`config.mk`:
```
export PLATFORM = asap7
export DESIGN_NAME = btb_controller_flat
export DESIGN_NICKNAME = d
export VERILOG_FILES = /design/src/rtl/btb_pkg.sv /design/src/rtl/btb_controller_if.sv /design/src/rtl/btb_way_match.sv /design/src/rtl/btb_controller.sv /design/src/flat_wrapper.sv
export SDC_FILE = /design/constraint.sdc
export NUM_CORES = 1
export LEC_CHECK = 0
export BUFFER_PORTS_ARGS = -buffer_cell BUFx3_ASAP7_75t_R
export CELL_PAD_IN_SITES_DETAIL_PLACEMENT = 0
export CELL_PAD_IN_SITES_GLOBAL_PLACEMENT = 1
export CORE_ASPECT_RATIO = 0.8
export CORE_UTILIZATION = 50
export CORNER = BC
export CTS_CLUSTER_DIAMETER = 40
export DETAILED_ROUTE_END_ITERATION = 10
export PLACE_DENSITY = 0.83
export SLEW_MARGIN = 15
export SYNTH_ARGS = -nofsm -noshare
export SYNTH_HDL_FRONTEND = slang
export SYNTH_SLANG_ARGS = --single-unit
```
`constraint.sdc`:
```
# times in ps, capacitances in fF
create_clock -name clk -period 450 [get_ports clk]
set_clock_uncertainty 15 [all_clocks]
set_input_delay 22.5 -clock clk [delete_from_list [all_inputs] [get_ports clk]]
set_output_delay 22.5 -clock clk [all_outputs]
set_load 3 [all_outputs]
```
`src/rtl/btb_pkg.sv`:
```
// BTB controller shared definitions: set/way field layout,
// widths, default parameters and the controller state enum.
package btb_pkg;
  localparam int DEF_NUM_SETS = 8;
  localparam int INDEX_W = 3;
  localparam int TAG_W = 27;
  localparam int TGT_W = 32;
  localparam int CTR_W = 2;
  localparam int SET_W = 128;
  localparam int WAY_W = 64;
  localparam int W1_LSB = 64;
  localparam int W2_LSB = 0;
  localparam int V_BIT = 63;
  localparam int TAG_LSB = 36;
  localparam int TGT_LSB = 4;
  localparam int CTR_LSB = 2;
  localparam int IDX_LSB = 2;
  localparam int TAG_PC_LSB = 5;
  localparam logic [CTR_W-1:0] DEF_CTR_INIT = 2'b10;

  typedef enum logic [1:0] {
    INIT,
    IDLE,
    UPD_WR
  } state_t;

  function automatic logic [WAY_W-1:0] pack_way(
    input logic [TAG_W-1:0] tag,
    input logic [TGT_W-1:0] tgt,
    input logic [CTR_W-1:0] ctr
  );
    return {1'b1, tag, tgt, ctr, 2'b00};
  endfunction

  function automatic logic [CTR_W-1:0] ctr_step(
    input logic [CTR_W-1:0] c,
    input logic up
  );
    if (up) return (c == '1) ? c : c + 1'b1;
    return (c == '0) ? c : c - 1'b1;
  endfunction
endpackage

```
`src/rtl/btb_controller_if.sv`:
```
// Lookup and update handshake bundle of the BTB controller.
// master: fetch/execute requester side; slave: the controller.
interface btb_controller_if;
  import btb_pkg::*;

  logic             lk_valid;
  logic [31:0]      lk_pc;
  logic             lk_ready;
  logic             lk_resp_valid;
  logic             lk_hit;
  logic [TGT_W-1:0] lk_target;
  logic             lk_taken;
  logic             upd_valid;
  logic [31:0]      upd_pc;
  logic [TGT_W-1:0] upd_target;
  logic             upd_taken;
  logic             upd_ready;
  logic             upd_done;

  modport master (
    output lk_valid, lk_pc,
    output upd_valid, upd_pc, upd_target, upd_taken,
    input  lk_ready, lk_resp_valid, lk_hit,
    input  lk_target, lk_taken,
    input  upd_ready, upd_done
  );

  modport slave (
    input  lk_valid, lk_pc,
    input  upd_valid, upd_pc, upd_target, upd_taken,
    output lk_ready, lk_resp_valid, lk_hit,
    output lk_target, lk_taken,
    output upd_ready, upd_done
  );
endinterface

```
`src/rtl/btb_way_match.sv`:
```
// Tag compare of one 2-way BTB set.
// In: set_data, tag. Out: hit1, hit2, target, ctr (hitting way).
module btb_way_match
  import btb_pkg::*;
(
  input  logic [SET_W-1:0] set_data,
  input  logic [TAG_W-1:0] tag,
  output logic             hit1,
  output logic             hit2,
  output logic [TGT_W-1:0] target,
  output logic [CTR_W-1:0] ctr
);
  logic [WAY_W-1:0] w1;
  logic [WAY_W-1:0] w2;
  logic             unused_pad;

  assign w1 = set_data[W1_LSB +: WAY_W];
  assign w2 = set_data[W2_LSB +: WAY_W];
  assign unused_pad = ^{w1[1:0], w2[1:0]};

  assign hit1 = w1[V_BIT] && (w1[TAG_LSB +: TAG_W] == tag);
  assign hit2 = w2[V_BIT] && (w2[TAG_LSB +: TAG_W] == tag);

  // way 1 wins when both ways hold the tag
  always_comb begin
    target = '0;
    ctr = '0;
    if (hit1) begin
      target = w1[TGT_LSB +: TGT_W];
      ctr = w1[CTR_LSB +: CTR_W];
    end else if (hit2) begin
      target = w2[TGT_LSB +: TGT_W];
      ctr = w2[CTR_LSB +: CTR_W];
    end
  end
endmodule

```
`src/rtl/btb_controller.sv`:
```
// 2-way BTB controller: arbitrates lookup vs update on the set memory.
// Ports: clk, rst (sync, active high), bus (btb_controller_if.slave).
module btb_controller
  import btb_pkg::*;
#(
  parameter int NUM_SETS = DEF_NUM_SETS,
  parameter logic [CTR_W-1:0] CTR_INIT = DEF_CTR_INIT
) (
  input logic            clk,
  input logic            rst,
  btb_controller_if.slave bus
);
  localparam logic [INDEX_W-1:0] LAST = INDEX_W'(NUM_SETS - 1);

  state_t state, state_n;
  logic [INDEX_W-1:0] cnt;
  logic [SET_W-1:0]   mem [NUM_SETS];
  logic [NUM_SETS-1:0] lru;
  logic [SET_W-1:0]   rd_data;
  logic               resp_q;
  logic [INDEX_W-1:0] lk_idx, upd_idx, rd_idx;
  logic [TAG_W-1:0]   lk_tag, upd_tag;
  logic [TGT_W-1:0]   upd_tgt;
  logic               upd_tkn;
  logic               lk_rdy, upd_rdy, done;
  logic               lk_acc, upd_acc;

  logic               l_h1, l_h2, l_hit;
  logic [TGT_W-1:0]   l_tgt;
  logic [CTR_W-1:0]   l_ctr;
  logic               u_h1, u_h2;
  logic [TGT_W-1:0]   u_tgt;
  logic [CTR_W-1:0]   u_ctr;

  logic [SET_W-1:0]   merged;
  logic [WAY_W-1:0]   new_way;
  logic               wr_en, lru_wr, lru_val, vict2;
  logic               unused_bits;

  assign unused_bits = ^{bus.lk_pc[1:0], bus.upd_pc[1:0], l_ctr[0]};

  always_comb begin
    state_n = state;
    lk_rdy = 1'b0;
    upd_rdy = 1'b0;
    done = 1'b0;
    unique case (state)
      INIT: if (cnt == LAST) state_n = IDLE;
      IDLE: begin
        upd_rdy = 1'b1;
        lk_rdy = !bus.upd_valid;
        if (bus.upd_valid) state_n = UPD_WR;
      end
      UPD_WR: begin
        done = 1'b1;
        state_n = IDLE;
      end
      default: state_n = INIT;
    endcase
    // a reset cycle aborts whatever is in flight
    if (rst) begin
      lk_rdy = 1'b0;
      upd_rdy = 1'b0;
      done = 1'b0;
    end
  end

  assign bus.lk_ready = lk_rdy;
  assign bus.upd_ready = upd_rdy;
  assign bus.upd_done = done;

  assign lk_acc = bus.lk_valid && lk_rdy;
  assign upd_acc = bus.upd_valid && upd_rdy;
  assign rd_idx = upd_acc ? bus.upd_pc[IDX_LSB +: INDEX_W]
                          : bus.lk_pc[IDX_LSB +: INDEX_W];

  btb_way_match u_lk_match (
    .set_data(rd_data),
    .tag     (lk_tag),
    .hit1    (l_h1),
    .hit2    (l_h2),
    .target  (l_tgt),
    .ctr     (l_ctr)
  );

  btb_way_match u_upd_match (
    .set_data(rd_data),
    .tag     (upd_tag),
    .hit1    (u_h1),
    .hit2    (u_h2),
    .target  (u_tgt),
    .ctr     (u_ctr)
  );

  assign l_hit = l_h1 || l_h2;
  assign bus.lk_resp_valid = resp_q;
  assign bus.lk_hit = resp_q && l_hit;
  assign bus.lk_target = resp_q ? l_tgt : '0;
  assign bus.lk_taken = resp_q && l_hit && l_ctr[1];

  // lru=1 marks way 2 as least recently used
  always_comb begin
    merged = rd_data;
    new_way = '0;
    wr_en = 1'b0;
    lru_wr = 1'b0;
    lru_val = lru[upd_idx];
    vict2 = rd_data[W1_LSB + V_BIT] &&
            (!rd_data[W2_LSB + V_BIT] || lru[upd_idx]);
    if (u_h1 || u_h2) begin
      new_way = pack_way(upd_tag, upd_tkn ? upd_tgt : u_tgt,
                         ctr_step(u_ctr, upd_tkn));
      wr_en = 1'b1;
      lru_wr = 1'b1;
      lru_val = u_h1;
      if (u_h1) merged[W1_LSB +: WAY_W] = new_way;
      else merged[W2_LSB +: WAY_W] = new_way;
    end else if (upd_tkn) begin
      new_way = pack_way(upd_tag, upd_tgt, CTR_INIT);
      wr_en = 1'b1;
      lru_wr = 1'b1;
      lru_val = !vict2;
      if (vict2) merged[W2_LSB +: WAY_W] = new_way;
      else merged[W1_LSB +: WAY_W] = new_way;
    end
  end

  always_ff @(posedge clk) begin
    if (rst) begin
      state <= INIT;
      cnt <= '0;
      resp_q <= 1'b0;
    end else begin
      state <= state_n;
      resp_q <= lk_acc;
      if (state == INIT) begin
        mem[cnt] <= '0;
        lru[cnt] <= 1'b0;
        cnt <= cnt + 1'b1;
      end
      if (lk_acc || upd_acc) rd_data <= mem[rd_idx];
      if (lk_acc) begin
        lk_idx <= bus.lk_pc[IDX_LSB +: INDEX_W];
        lk_tag <= bus.lk_pc[TAG_PC_LSB +: TAG_W];
      end
      if (upd_acc) begin
        upd_idx <= bus.upd_pc[IDX_LSB +: INDEX_W];
        upd_tag <= bus.upd_pc[TAG_PC_LSB +: TAG_W];
        upd_tgt <= bus.upd_target;
        upd_tkn <= bus.upd_taken;
      end
      if (resp_q && l_hit) lru[lk_idx] <= l_h1;
      // placed last so an update's LRU value wins on the same set
      if (state == UPD_WR) begin
        if (wr_en) mem[upd_idx] <= merged;
        if (lru_wr) lru[upd_idx] <= lru_val;
      end
    end
  end
endmodule

```
`src/flat_wrapper.sv`:
```
// flat-port wrapper written by rule: the top's interface ports become plain ports
module btb_controller_flat import btb_pkg::*;
#(
  parameter int NUM_SETS = DEF_NUM_SETS,
  parameter logic [CTR_W-1:0] CTR_INIT = DEF_CTR_INIT
)
  (clk, rst, bus_lk_valid, bus_lk_pc, bus_upd_valid, bus_upd_pc, bus_upd_target, bus_upd_taken, bus_lk_ready, bus_lk_resp_valid, bus_lk_hit, bus_lk_target, bus_lk_taken, bus_upd_ready, bus_upd_done);
  btb_controller_if bus_i ();
  input logic clk;
  input logic rst;
  input wire logic [$bits(bus_i.lk_valid)-1:0] bus_lk_valid;
  input wire logic [$bits(bus_i.lk_pc)-1:0] bus_lk_pc;
  input wire logic [$bits(bus_i.upd_valid)-1:0] bus_upd_valid;
  input wire logic [$bits(bus_i.upd_pc)-1:0] bus_upd_pc;
  input wire logic [$bits(bus_i.upd_target)-1:0] bus_upd_target;
  input wire logic [$bits(bus_i.upd_taken)-1:0] bus_upd_taken;
  output wire logic [$bits(bus_i.lk_ready)-1:0] bus_lk_ready;
  output wire logic [$bits(bus_i.lk_resp_valid)-1:0] bus_lk_resp_valid;
  output wire logic [$bits(bus_i.lk_hit)-1:0] bus_lk_hit;
  output wire logic [$bits(bus_i.lk_target)-1:0] bus_lk_target;
  output wire logic [$bits(bus_i.lk_taken)-1:0] bus_lk_taken;
  output wire logic [$bits(bus_i.upd_ready)-1:0] bus_upd_ready;
  output wire logic [$bits(bus_i.upd_done)-1:0] bus_upd_done;
  assign bus_i.lk_valid = bus_lk_valid;
  assign bus_i.lk_pc = bus_lk_pc;
  assign bus_i.upd_valid = bus_upd_valid;
  assign bus_i.upd_pc = bus_upd_pc;
  assign bus_i.upd_target = bus_upd_target;
  assign bus_i.upd_taken = bus_upd_taken;
  assign bus_lk_ready = bus_i.lk_ready;
  assign bus_lk_resp_valid = bus_i.lk_resp_valid;
  assign bus_lk_hit = bus_i.lk_hit;
  assign bus_lk_target = bus_i.lk_target;
  assign bus_lk_taken = bus_i.lk_taken;
  assign bus_upd_ready = bus_i.upd_ready;
  assign bus_upd_done = bus_i.upd_done;
  btb_controller #(.NUM_SETS(NUM_SETS), .CTR_INIT(CTR_INIT)) u_core (.clk(clk), .rst(rst), .bus(bus_i));
endmodule
```
# [Yosys cells after proc, flatten, opt, wreduce, memory -nomap -nowiden]
# Memories as Yosys holds them, arrays and structs flattened. A register that Yosys moved wholly into a read port is not among the register bits.
# Cells that the tools add are included.
[word_totals] reg_bits=107 ram_bits=1024 input_bits=101 mem_count=1
[classes] n_addsub=3 magnitude_cmp=6 n_eq_ne=10 muxes=61 bitwise_logic=3 reduce_logical=26
[mem_list] name="u_core.mem" words=8 width=128 read_ports=1 rd_ports_with_merged_regs=1 write_ports=1 line_no="btb_controller.sv:17" rtl="logic [SET_W-1:0] mem [NUM_SETS];"
[op_table] operator="two-way mux 128 bit" n=3
[op_table] operator="two-way mux 64 bit" n=4
[op_table] operator="two-way mux 32 bit" n=6
[op_table] operator="OR reduction 128 bit" n=1
[op_table] operator="equality test 27 bit" n=4
[op_table] operator="two-way mux 8 bit" n=6
[op_table] operator="two-way mux 1 bit" n=23
[op_table] operator="two-way mux 2 bit" n=10
[op_table] operator="bitwise mux 8 bit" n=2
[op_table] operator="logical AND 1 bit" n=12
[op_table] operator="< comparator 3 x 4 -> 1 bit (second input constant)" n=3
[op_table] operator="demux 1 bit (select 3 bit)" n=3
[op_table] operator="greater-or-equal comparator 3 x 1 -> 1 bit (second input constant)" n=3
[op_table] operator="bitwise AND 8 bit" n=1
[op_table] operator="NOT 8 bit" n=1
[op_table] operator="AND reduction 2 bit" n=4
[op_table] operator="two-way mux 3 bit" n=2
[op_table] operator="case mux 2 bit (3 select lines)" n=1
[op_table] operator="equality test 2 bit (second input constant)" n=2
[op_table] operator="logical NOT 2 bit" n=2
[op_table] operator="logical OR 1 bit" n=4
[op_table] operator="adder 3 x 1 -> 3 bit (second input constant)" n=1
[op_table] operator="binary-select mux 1 bit (select 3 bit)" n=1
[op_table] operator="equality test 3 bit (second input constant)" n=1
[op_table] operator="other kinds (7)" n=9

# [Depth between registers and ports, before layout]
# Gate-level depths: netlist of run 1.
[depth] word_depth=14 ltp_mapped=14

# [Hierarchy]
# A second synthesis of run 1 with hierarchy kept.
[hier_totals] cells_unflattened=7331 area_unflattened_um2=971.043
[modules_own_cells] module="btb_controller" instances=1 cells_each=6857 area_each_um2=921.310
[modules_own_cells] module="btb_way_match (u_core.u_lk_match)" instances=1 cells_each=256 area_each_um2=25.923
[modules_own_cells] module="btb_way_match (u_core.u_upd_match)" instances=1 cells_each=218 area_each_um2=23.809

# [Worst setup path before layout of run 1]
# No wires, ideal clock.
[synth_path] path_type="reg-to-reg" start="register u_core.rd_data[47] (read register of u_core.mem)" end="memory u_core.mem[2][62]" setup_ps=15.2 arrival_time_ps=340.2 t_required_ps=419.8 path_slack_ps=79.6 stages_incl_launch_ff=14 synth_period_minus_slack_ps=370.4 cell_sequence="DFFHQNx1 -> XOR2x2 -> OR4x1 -> OR5x1 -> OR5x1 -> OR3x2 -> AO31x2 -> AO22x2 -> OA211x2 -> BUFx6f -> BUFx12f -> BUFx12f -> NOR2x1 -> AO21x1"
[synth_between] elab_chain_cells=10
[synth_lines] item="start: declaration" line_no="btb_controller.sv:19" rtl="logic [SET_W-1:0] rd_data;"
[synth_lines] item="equality test 27 bit (*)" line_no="btb_way_match.sv:22" rtl="assign hit2 = w2[V_BIT] && (w2[TAG_LSB +: TAG_W] == tag);"
[synth_lines] item="logical AND 1 bit (*)" line_no="btb_way_match.sv:22"
[synth_lines] item="logical OR 1 bit (*)" line_no="btb_controller.sv:110" rtl="if (u_h1 || u_h2) begin"
[synth_lines] item="two-way mux 1 bit" line_no="btb_controller.sv:110"
[synth_lines] item="two-way mux 1 bit" line_no="btb_controller.sv:155" rtl="if (wr_en) mem[upd_idx] <= merged;"
[synth_lines] item="two-way mux 1 bit" line_no="btb_controller.sv:154" rtl="if (state == UPD_WR) begin"
[synth_lines] item="two-way mux 1 bit" line_no="btb_controller.sv:129" rtl="if (rst) begin"
[synth_lines] item="two-way mux 1 bit (not written as such)" line_no="btb_controller.sv:155"
[synth_lines] item="OR reduction 128 bit (no source line)"
[synth_lines] item="two-way mux 128 bit (no source line) (tied with other cells)"
[synth_lines] item="end: declaration" line_no="btb_controller.sv:17"
# Every way passes the cells marked *; elsewhere a longest branch is shown, timed or not.

# [Worst setup path after layout of run 1]
[layout_path] start="register u_core.upd_tag[16]" end="memory u_core.mem[4][93]"
[layout_between] elab_chain_cells=10
[layout_lines] item="start: declaration" line_no="btb_controller.sv:22" rtl="logic [TAG_W-1:0] lk_tag, upd_tag;"
[layout_lines] item="start signal: assignment" line_no="btb_controller.sv:148" rtl="upd_tag <= bus.upd_pc[TAG_PC_LSB +: TAG_W];"
[layout_lines] item="equality test 27 bit, on equally long branches" line_no="btb_way_match.sv:21, btb_way_match.sv:22"
[layout_lines] item="logical AND 1 bit, on equally long branches" line_no="btb_way_match.sv:21, btb_way_match.sv:22"
[layout_lines] item="logical OR 1 bit" line_no="btb_controller.sv:110"
[layout_lines] item="two-way mux 1 bit" line_no="btb_controller.sv:110"
[layout_lines] item="two-way mux 1 bit" line_no="btb_controller.sv:155"
[layout_lines] item="two-way mux 1 bit" line_no="btb_controller.sv:154"
[layout_lines] item="two-way mux 1 bit" line_no="btb_controller.sv:129"
[layout_lines] item="two-way mux 1 bit (not written as such)" line_no="btb_controller.sv:155"
[layout_lines] item="OR reduction 128 bit (no source line)"
[layout_lines] item="two-way mux 128 bit (no source line) (tied with other cells)"
# Several ways; a longest one is shown, not always the timed one.

==> reports/results.txt, run 1 <==
status - finished clean
crit path launch type - flip-flop
Worst path top cell family by delay - simple AND/OR/NAND/NOR gates
Max H-tree Level - 2
critical path type - flip-flop to flip-flop
synth unique cells - 40
fmax - 2259 MHz
worst slack, placed - 31.64 ps
Initial Util - 0.5027
top-level I/O count - 139
FILL cells - 7982
M4 wire len - 2275 µm
Worst Max-Slew Pin Slew - 225.0 ps
Util after Layout - 0.5397
post-synthesis area per instance - 0.1271 µm²
PD cells - 14380 nW/µm²
Detailed Route WL - 20230 µm
# nets final - 7151
post-synthesis compound-gate area fraction - 0.2550
die width - 48.10 µm
TritonCTS Buffers - 58
first-pass GRT wire length - 29950 µm
vias in the first global route - 53290
largest net degree at the start of global routing - 121
top routing layer used - M6
via count - 60420
CP max-delay cell - DFFHQNx1
class of the worst hold path - primary input to flip-flop
final setup fails - 0
CTS root buf - BUFx16f
Routed Antenna Nets - 0
row cnt - 136
maximum buffer depth of the clock tree - 3
Clock Sink Count - 1223
period utilization - 0.9839
largest family of logic cells by synthesized area - compound AO/OA/AOI/OAI gates
Non-Filler Cell Area, Final - 912.8 µm²
minimum clock period - 442.8 ps
DR iter-0 viols - 1675
simple-gate share of the synthesized area - 0.2162
Layout area overhead - 7.367%
Final Hold Viols - 0
max_cap viols - 0
Synth Net Count - 6789
crit end category - flip-flop
Core Area - 1691 µm²
M3 wire len - 9426 µm
Final WS setup - 7.238 ps
Gate Count Post-Synth - 6688
Vias/cell - 8.121
CTS tree - built
DP Area - 836.4 µm²
diode count - 0
share of cells above drive strength 1 - 0.2945
CP max stage delay - 53 ps
Synth area leaders - DFFHQNx1, AO21x1, NOR2x1, OA211x2, NAND2x1
area share of the largest cell type after synthesis - 0.4195
Post-Syn Area - 850.2 µm²
wire length per cell - 2.719 µm
sequential area share after synthesis - 0.4195
port bufs - 134
final global-route overflow total - 0
PnR Total Power - 13.12 mW
largest area contributor in the netlist - DFFHQNx1
top-count cell post-synth - AO21x1
ys async rst share - 0
CP Data Required Time - 499 ps
setup TNS - 0 ps
commonest register cell after synthesis - DFFHQNx1
worst-path cell chain - XOR2x2 -> OR4x1 -> OR5x1 -> OR5x1 -> OR3x2 -> AO31x2 -> AO22x2 -> OA211x2 -> BUFx6f -> BUFx6f -> NOR2x1 -> AO21x1
Synth warnings - 1
synth cell count leaders - AO21x1, DFFHQNx1, NOR2x1, OA211x2, INVx1
die height - 38.88 µm
leakage - 615.5 nW
xor/xnor share of the synthesized area - 0.01132
Yosys reg bits - 1223
die area - 1870 µm²
wire length on M2 - 7846 µm
Pins Over Slew Limit - 0
Arr. time, crit path - 492 ps
adder-cell share of the synthesized area - 0.0001543
DR pass1 iterations - 4
r2r setup slk - 7 ps
Slew headroom - 0.2969
Total GRT Usage - 0.1249
RSZ-0062 raised after global routing - no
Buf/Inv on CP - 2
Worst Path Max Fanout - 18
Peak VDD IR - 6163 µV
DPL Wire Length - 12520 µm
clk slew on worst S/H paths - 22 ps
Clk Latency, worst-skew pair - 83 ps
Routability Congestion - 0.5943
Residual DRC - 0
final timing paths:
check | startpoint | end | cells after the start
min reg2reg | u_core.lru[1] | u_core.lru[1] | 1
max reg2reg | u_core.upd_tag[16] | u_core.mem[4][93] | 12
min | bus_lk_pc[4] | u_core.lk_idx[2] | 7
max | u_core.upd_tag[16] | u_core.mem[4][93] | 12
layer usage:
layer  vias to the layer above  track usage
M1                       22950            -
M6                           0            0
M4                         555      0.02649
M2                       32980       0.3094
M5                           8      0.02814
M3                        3930       0.2469
M7                           -            0
report_power, final:
part	switching (mW)	total (mW)	leakage [nW]	internal, mW
clock	1.51	3.61	33.5	2.09
combinational	1.16	2.95	396	1.78
sequential	0.788	6.57	186	5.79
state kept, by name, summed over array words and instances, names as in the netlist:
signal and flops:
u_core.bus.lk_resp_valid 1, u_core.rd_data 124, u_core.mem 992, u_core.upd_idx 3, u_core.state 2, u_core.lru 8, u_core.upd_tgt 32, u_core.upd_tag 27
u_core.cnt 3, u_core.lk_tag 27, u_core.upd_tkn 1, u_core.lk_idx 3
metrics by stage:
| stage | hold slack (ps) | cells |
|---|---|---|
| floorplan | 11.08 | 6688 |
| global placement | 22.09 | 6750 |
| detailed placement | 22.21 | 6750 |
| CTS | 0.03030 | 7437 |
| global route | 4.045 | 7440 |
| finish | 13.10 | 7440 |
timing repair:
action	CTS	global route
hold buffers	578	0
resized for setup	1	4
pin swaps	0	0
hold endpoints to repair	110	0
gates cloned	0	0
endpoints found under the setup margin	31	31
setup buffers	0	3
placed cells by master, fill, tap and decap left out, types with 6 or more instances in the layout:
cell / count
XOR2x2: 46
BUFx4f: 6
XNOR2x2: 14
OR4x1: 18
AND4x1: 14
BUFx3: 286
AND3x1: 82
AOI211x1: 6
AO21x1: 1344
BUFx12: 8
AO22x1: 20
BUFx24: 60
INVx3: 13
AOI21x1: 7
AOI22x1: 10
INVx1: 480
NAND2x1: 427
OR3x1: 192
OA21x2: 10
DFFHQNx1: 1220
BUFx6f: 92
AND2x2: 187
OAI21x1: 129
INVx5: 6
BUFx2: 584
AO221x1: 11
NOR2x1: 1030
OA211x2: 610
OAI22x1: 9
OR2x2: 126
cells by family (layout without fill, tap and decap cells):
logic type               count (synthesis)  after routing
AO/OA/AOI/OAI                         2177           2177
XOR/XNOR                                60             60
adder cells (fa/ha/maj)                  1              1
buffers and inverters                 1135           1546
flip-flops                            1223           1223
AND/OR/NAND/NOR                       2092           2092
worst min-delay path, stage by stage:
cell,delay (ps)
BUFx2,10
BUFx2,12
BUFx2,12
BUFx3,13
BUFx2,16
AO21x1,15
BUFx2,12
layout make-up:
cell class / instances / area, µm² / area share
multi-input cells: 4330 / 410.6 / 0.4499
well taps: 341 / 9.944 / 0.01089
repair buffers: 956 / 80.57 / 0.08826
clock inverters: 24 / 3.106 / 0.003402
inverters: 481 / 21.05 / 0.02306
clock buffers: 85 / 30.85 / 0.03380
flip-flops and latches: 1223 / 356.7 / 0.3907
Power figures use the tool's default switching activity.
==> inputs of run 2 (changes only) <==
Settings changed: CELL_PAD_IN_SITES_DETAIL_PLACEMENT 0 to 1, CELL_PAD_IN_SITES_GLOBAL_PLACEMENT 1 to 2, CORE_UTILIZATION 50 to 42, PLACE_DENSITY 0.83 to 0.84.
==> run 2 against run 1 <==
Effect of this change:
- flip-flop and latch count is the same
- sequential power is essentially flat
- combinational power is essentially flat
- highest routed layer is now M7
- cell area grew 0.97%
- largest power group unchanged
==> reports/results.txt, run 2 (synthesized netlist as in run 1, its figures left out) <==
DR iter-0 viols - 1544
critical path type - flip-flop to output port
Non-Filler Cell Area, Final - 921.7 µm²
Core Area - 2009 µm²
Hold Path Stages - 8
port bufs - 134
fmax - 2242 MHz
Pins Over Slew Limit - 0
die area - 2209 µm²
Layout area overhead - 8.408%
Clock Sink Count - 1223
TritonCTS Buffers - 61
period utilization - 0.9914
Routability Congestion - 0.5832
wire length on M2 - 9178 µm
Biggest register - u_core.mem
wire length per cell - 2.960 µm
CP max stage delay - 64 ps
M3 wire len - 10560 µm
M4 wire len - 1974 µm
Detailed Route WL - 22430 µm
via count - 61180
leakage - 622.4 nW
minimum clock period - 446.1 ps
Total GRT Usage - 0.1179
Initial Util - 0.4232
class of the worst hold path - primary input to flip-flop
crit end category - output port
CTS root buf - BUFx16f
Final Hold Viols - 0
RSZ-0062 raised after global routing - no
setup TNS - 0 ps
share of cells above drive strength 1 - 0.2978
die width - 52.30 µm
Worst Max-Slew Pin Slew - 190.3 ps
Worst path top cell family by delay - simple AND/OR/NAND/NOR gates
final setup fails - 0
Clk Latency, worst-skew pair - 87 ps
diode count - 0
Buf/Inv on CP - 2
Worst Path Max Fanout - 11
Slew headroom - 0.4054
most common cell after layout, fill and taps aside - AO21x1
maximum buffer depth of the clock tree - 3
Crit. path cell count - 9
clk slew on worst S/H paths - 24 ps
# nets final - 7183
Residual DRC - 0
CP Data Required Time - 413 ps
CTS tree - built
Arr. time, crit path - 409 ps
crit path launch type - flip-flop
DR pass1 iterations - 4
largest net degree at the start of global routing - 121
die height - 42.24 µm
commonest non-fill, non-tap cells in the layout - AO21x1, DFFHQNx1, NOR2x1, OA211x2, BUFx2
status - finished clean
CP max-delay cell - DFFHQNx1
worst-path cell chain - XOR2x2 -> OR4x1 -> OR3x1 -> OR4x1 -> OA31x2 -> NOR2x2 -> BUFx3 -> OA211x2 -> BUFx3
top-level I/O count - 139
Peak VDD IR - 5793 µV
DPL Wire Length - 13600 µm
max_cap viols - 0
FF-to-FF path depth - 12
number of flip-flops in the largest register - 992
Regs by FF count - u_core.mem x992, u_core.rd_data x124, u_core.upd_tgt x32
Max H-tree Level - 2
vias in the first global route - 56000
Routed Antenna Nets - 0
PD cells - 14430 nW/µm²
first-pass GRT wire length - 32970 µm
row cnt - 148
final global-route overflow total - 0
DP Area - 841.4 µm²
Vias/cell - 8.076
==> run 2: worst paths after layout <==
| path | slack [ps] | endpoint | startpoint |
|---|---|---|---|
| hold / removal | 13 | u_core.upd_tgt[31] | bus_upd_target[31] |
| setup reg to reg | 5 | u_core.mem[6][36] | u_core.rd_data[56] |
| setup / recovery | 4 | bus_lk_target[19] | u_core.rd_data[103] |
| hold reg to reg | 24 | u_core.lru[1] | u_core.lru[1] |
==> run 2: final cells by class <==
cell class,count,area (µm²)
Fill cell,12660,1087
Multi-Input combinational cell,4330,410.6
Inverter,481,21.04
Sequential cell,1223,356.7
Tap cell,446,13.01
Clock inverter,20,2.552
Clock buffer,90,32.51
Timing Repair Buffer,985,85.22
==> run 2: per-layer routing <==
metal	GRT usage	vias up	part of all wire
M1	-	23010	-
M3	0.2354	3149	0.47
M2	0.2900	34510	0.41
M6	0.00008385	8	0.00071
M5	0.02380	16	0.030
M7	0.001144	-	0.0010
M4	0.02506	485	0.088
==> run 2: timing repair <==
| item | CTS | global route |
|---|---|---|
| pin swaps | 0 | 1 |
| setup buffers | 2 | 10 |
| gates resized for setup | 4 | 3 |
| hold endpoints to repair | 122 | 0 |
| endpoints found under the setup margin | 34 | 22 |
| hold buffers | 605 | 0 |
==> run 2: stage by stage <==
stage	utilization	worst slack (ps)	power [mW]	instances	hold WS, ps
after floorplan	-	79.62	9.248	6688	11.08
after global placement	0.4188	33.09	9.486	6849	22.17
after detailed placement	0.4188	32.56	9.531	6849	22.22
after CTS	0.4584	1.827	13.27	7566	0.02147
after global routing	0.4588	0.7569	13.61	7575	7.549
final	0.4588	3.870	13.30	7575	13.06
==> run 2: where the power goes <==
| group | internal (mW) | switching, mW |
|---|---|---|
| clock network | 2.20 | 1.53 |
| registers | 5.79 | 0.796 |
| logic | 1.79 | 1.19 |
==> run 2: worst reg2reg max path, stage by stage, from the launching register on <==
cell	delay (ps)
DFFHQNx1	45
XOR2x2	26
OR4x1	31
OR5x1	34
OR5x1	34
OR3x2	35
AO31x2	33
AO22x2	31
OA211x2	36
BUFx6f	23
BUFx6f	40
NOR2x1	32
AO21x1	14
==> inputs of run 3 (changes only) <==
Settings changed: CORE_UTILIZATION 42 to 29, PLACE_DENSITY 0.84 to 0.63.
==> run 3 against run 2 <==
Effect of this change:
- via count fell by 1.9%
- worst hold slack improved by 4.3 ps
- core utilization fell by 14 points
- maximum frequency rose by 2.1%
- largest cell class unchanged
- largest power group unchanged
- highest routed layer is now M6
==> reports/results.txt, run 3 (synthesized netlist as in run 1, its figures left out) <==
Hold Path Stages - 5
most common cell after layout, fill and taps aside - AO21x1
TritonCTS Buffers - 70
crit path launch type - flip-flop
Layout area overhead - 9.140%
critical path type - flip-flop to flip-flop
Regs by FF count - u_core.mem x992, u_core.rd_data x124, u_core.upd_tgt x32
port bufs - 134
number of flip-flops in the largest register - 992
Multi-input gate area - 410.6 µm²
DR pass1 iterations - 4
final setup fails - 0
hold_sp - bus_upd_valid
final global-route overflow total - 0
CP Data Required Time - 502 ps
row cnt - 179
maximum buffer depth of the clock tree - 3
clk slew on worst S/H paths - 15 ps
Hold EP - u_core.state[1]
Residual DRC - 0
Non-Filler Cell Area, Final - 927.9 µm²
setup TNS - 0 ps
Clock Sink Count - 1223
CTS tree - built
r2r setup slk - 13 ps
CP max stage delay - 49 ps
die height - 50.43 µm
Routed Antenna Nets - 0
commonest non-fill, non-tap cells in the layout - AO21x1, DFFHQNx1, NOR2x1, BUFx2, OA211x2
via count - 60040
wire length per cell - 3.077 µm
Clk Latency, worst-skew pair - 83 ps
# nets final - 7206
Slew headroom - 0.1868
class of the worst hold path - primary input to flip-flop
Final Hold Viols - 0
die area - 3154 µm²
first-pass GRT wire length - 34270 µm
CP max-delay cell - DFFHQNx1
fmax - 2288 MHz
diode count - 0
DR iter-0 viols - 1313
Util after Layout - 0.3175
Pins Over Slew Limit - 0
Total GRT Usage - 0.08750
Worst Path Max Fanout - 38
Initial Util - 0.2909
CTS root buf - BUFx16f
crit-path most repeated cell - OR5x1
largest net degree at the start of global routing - 101
share of cells above drive strength 1 - 0.3016
FF+latch area - 356.8 µm²
worst hold slack - 17.39 ps
PD cells - 14680 nW/µm²
Arr. time, crit path - 490 ps
period utilization - 0.9714
FF-to-FF path depth - 11
status - finished clean
die width - 62.54 µm
FILL cells - 15650
vias in the first global route - 55540
DP Area - 843.5 µm²
Detailed Route WL - 23690 µm
Worst Max-Slew Pin Slew - 260.2 ps
crit end category - flip-flop
top-level I/O count - 139
reg-to-reg critical path endpoint - u_core.mem[0][37]
Max H-tree Level - 3
Biggest register - u_core.mem
DPL Wire Length - 15050 µm
Vias/cell - 7.798
Core Area - 2923 µm²
RSZ-0062 raised after global routing - no
leakage - 624.5 nW
PnR Total Power - 13.63 mW
minimum clock period - 437.1 ps
Peak VDD IR - 5711 µV
Worst R2R Start - u_core.upd_tag[16]
Routability Congestion - 0.5567
worst-path cell chain - XOR2x2 -> OR4x1 -> OR5x1 -> OR5x1 -> OR3x2 -> AO31x2 -> AO22x2 -> OA211x2 -> BUFx6f -> NOR2x1 -> AO21x1
max_cap viols - 0
==> run 3: cell types whose count changed in the layout (fill, tap and decap cells not counted), moves of 2 or more <==
cell and change:
BUFx2 +3, INVx3 -6, BUFx4f +5, DFFHQNx1 -5
CKINVDCx12 +2, INVx5 -2, BUFx16f +4, BUFx3 +33
INVx6 +2, DFFHQNx2 +5, CKINVDCx5p33 -2, BUFx6f -6
==> run 3: worst max path at each step <==
stage                        start           endpoint  slack (ps)  cells after the start
3_5_place_dp    u_core.upd_tag[16]  u_core.mem[4][39]          23                     12
2_1_floorplan   u_core.rd_data[47]  u_core.mem[2][62]          80                     13
6_report        u_core.upd_tag[16]  u_core.mem[0][37]          13                     11
3_3_place_gp    u_core.upd_tag[16]  u_core.mem[4][48]          25                     12
4_1_cts        u_core.rd_data[118]   bus_lk_target[2]         0.2                     10
5_1_grt        u_core.rd_data[106]   bus_lk_target[2]         0.5                     10
==> run 3: final cells by class <==
cell class / count / share of cell area
Timing Repair Buffer: 999 / 0.09063
Inverter: 481 / 0.02267
Clock inverter: 13 / 0.002043
Tap cell: 539 / 0.01694
Multi-Input combinational cell: 4330 / 0.4425
Sequential cell: 1223 / 0.3845
Clock buffer: 115 / 0.04066
==> run 3: layer usage <==
layer / vias to the layer above / GRT usage / wire length [µm]
M2: 34650 / 0.2217 / 10860
M7: - / 0 / 0
M5: 2 / 0.01098 / 418
M1: 23060 / - / -
M4: 313 / 0.01469 / 1228
M3: 2014 / 0.1773 / 11180
M6: 0 / 0 / 6
==> run 3: critical path: cells and delay by family (launching register included) <==
kind | cells | cell delay, ps
flip-flops | 1 | 49
AND/OR/NAND/NOR | 5 | 146
XOR/XNOR | 1 | 24
buffers and inverters | 1 | 26
AO/OA/AOI/OAI | 4 | 119
==> run 3: report_power, final <==
group          leakage (nW)  switching [mW]  internal, mW
Sequential              187           0.772          5.80
Combinational           398            1.19          1.79
Clock                  39.6            1.58          2.49
==> run 3: per-stage QoR <==
step,setup slack (ps),cells
final,12.88,7700
after CTS,0.1925,7699
after global routing,0.4727,7700
after global placement,25.21,6965
after detailed placement,23.10,6965
after floorplan,79.62,6688
==> run 3: repair_timing <==
action,in CTS,in global routing
resized for setup,14,2
endpoints found under the hold margin,110,0
hold buffers,598,0
setup buffers,8,1
endpoints found under the setup margin,34,1
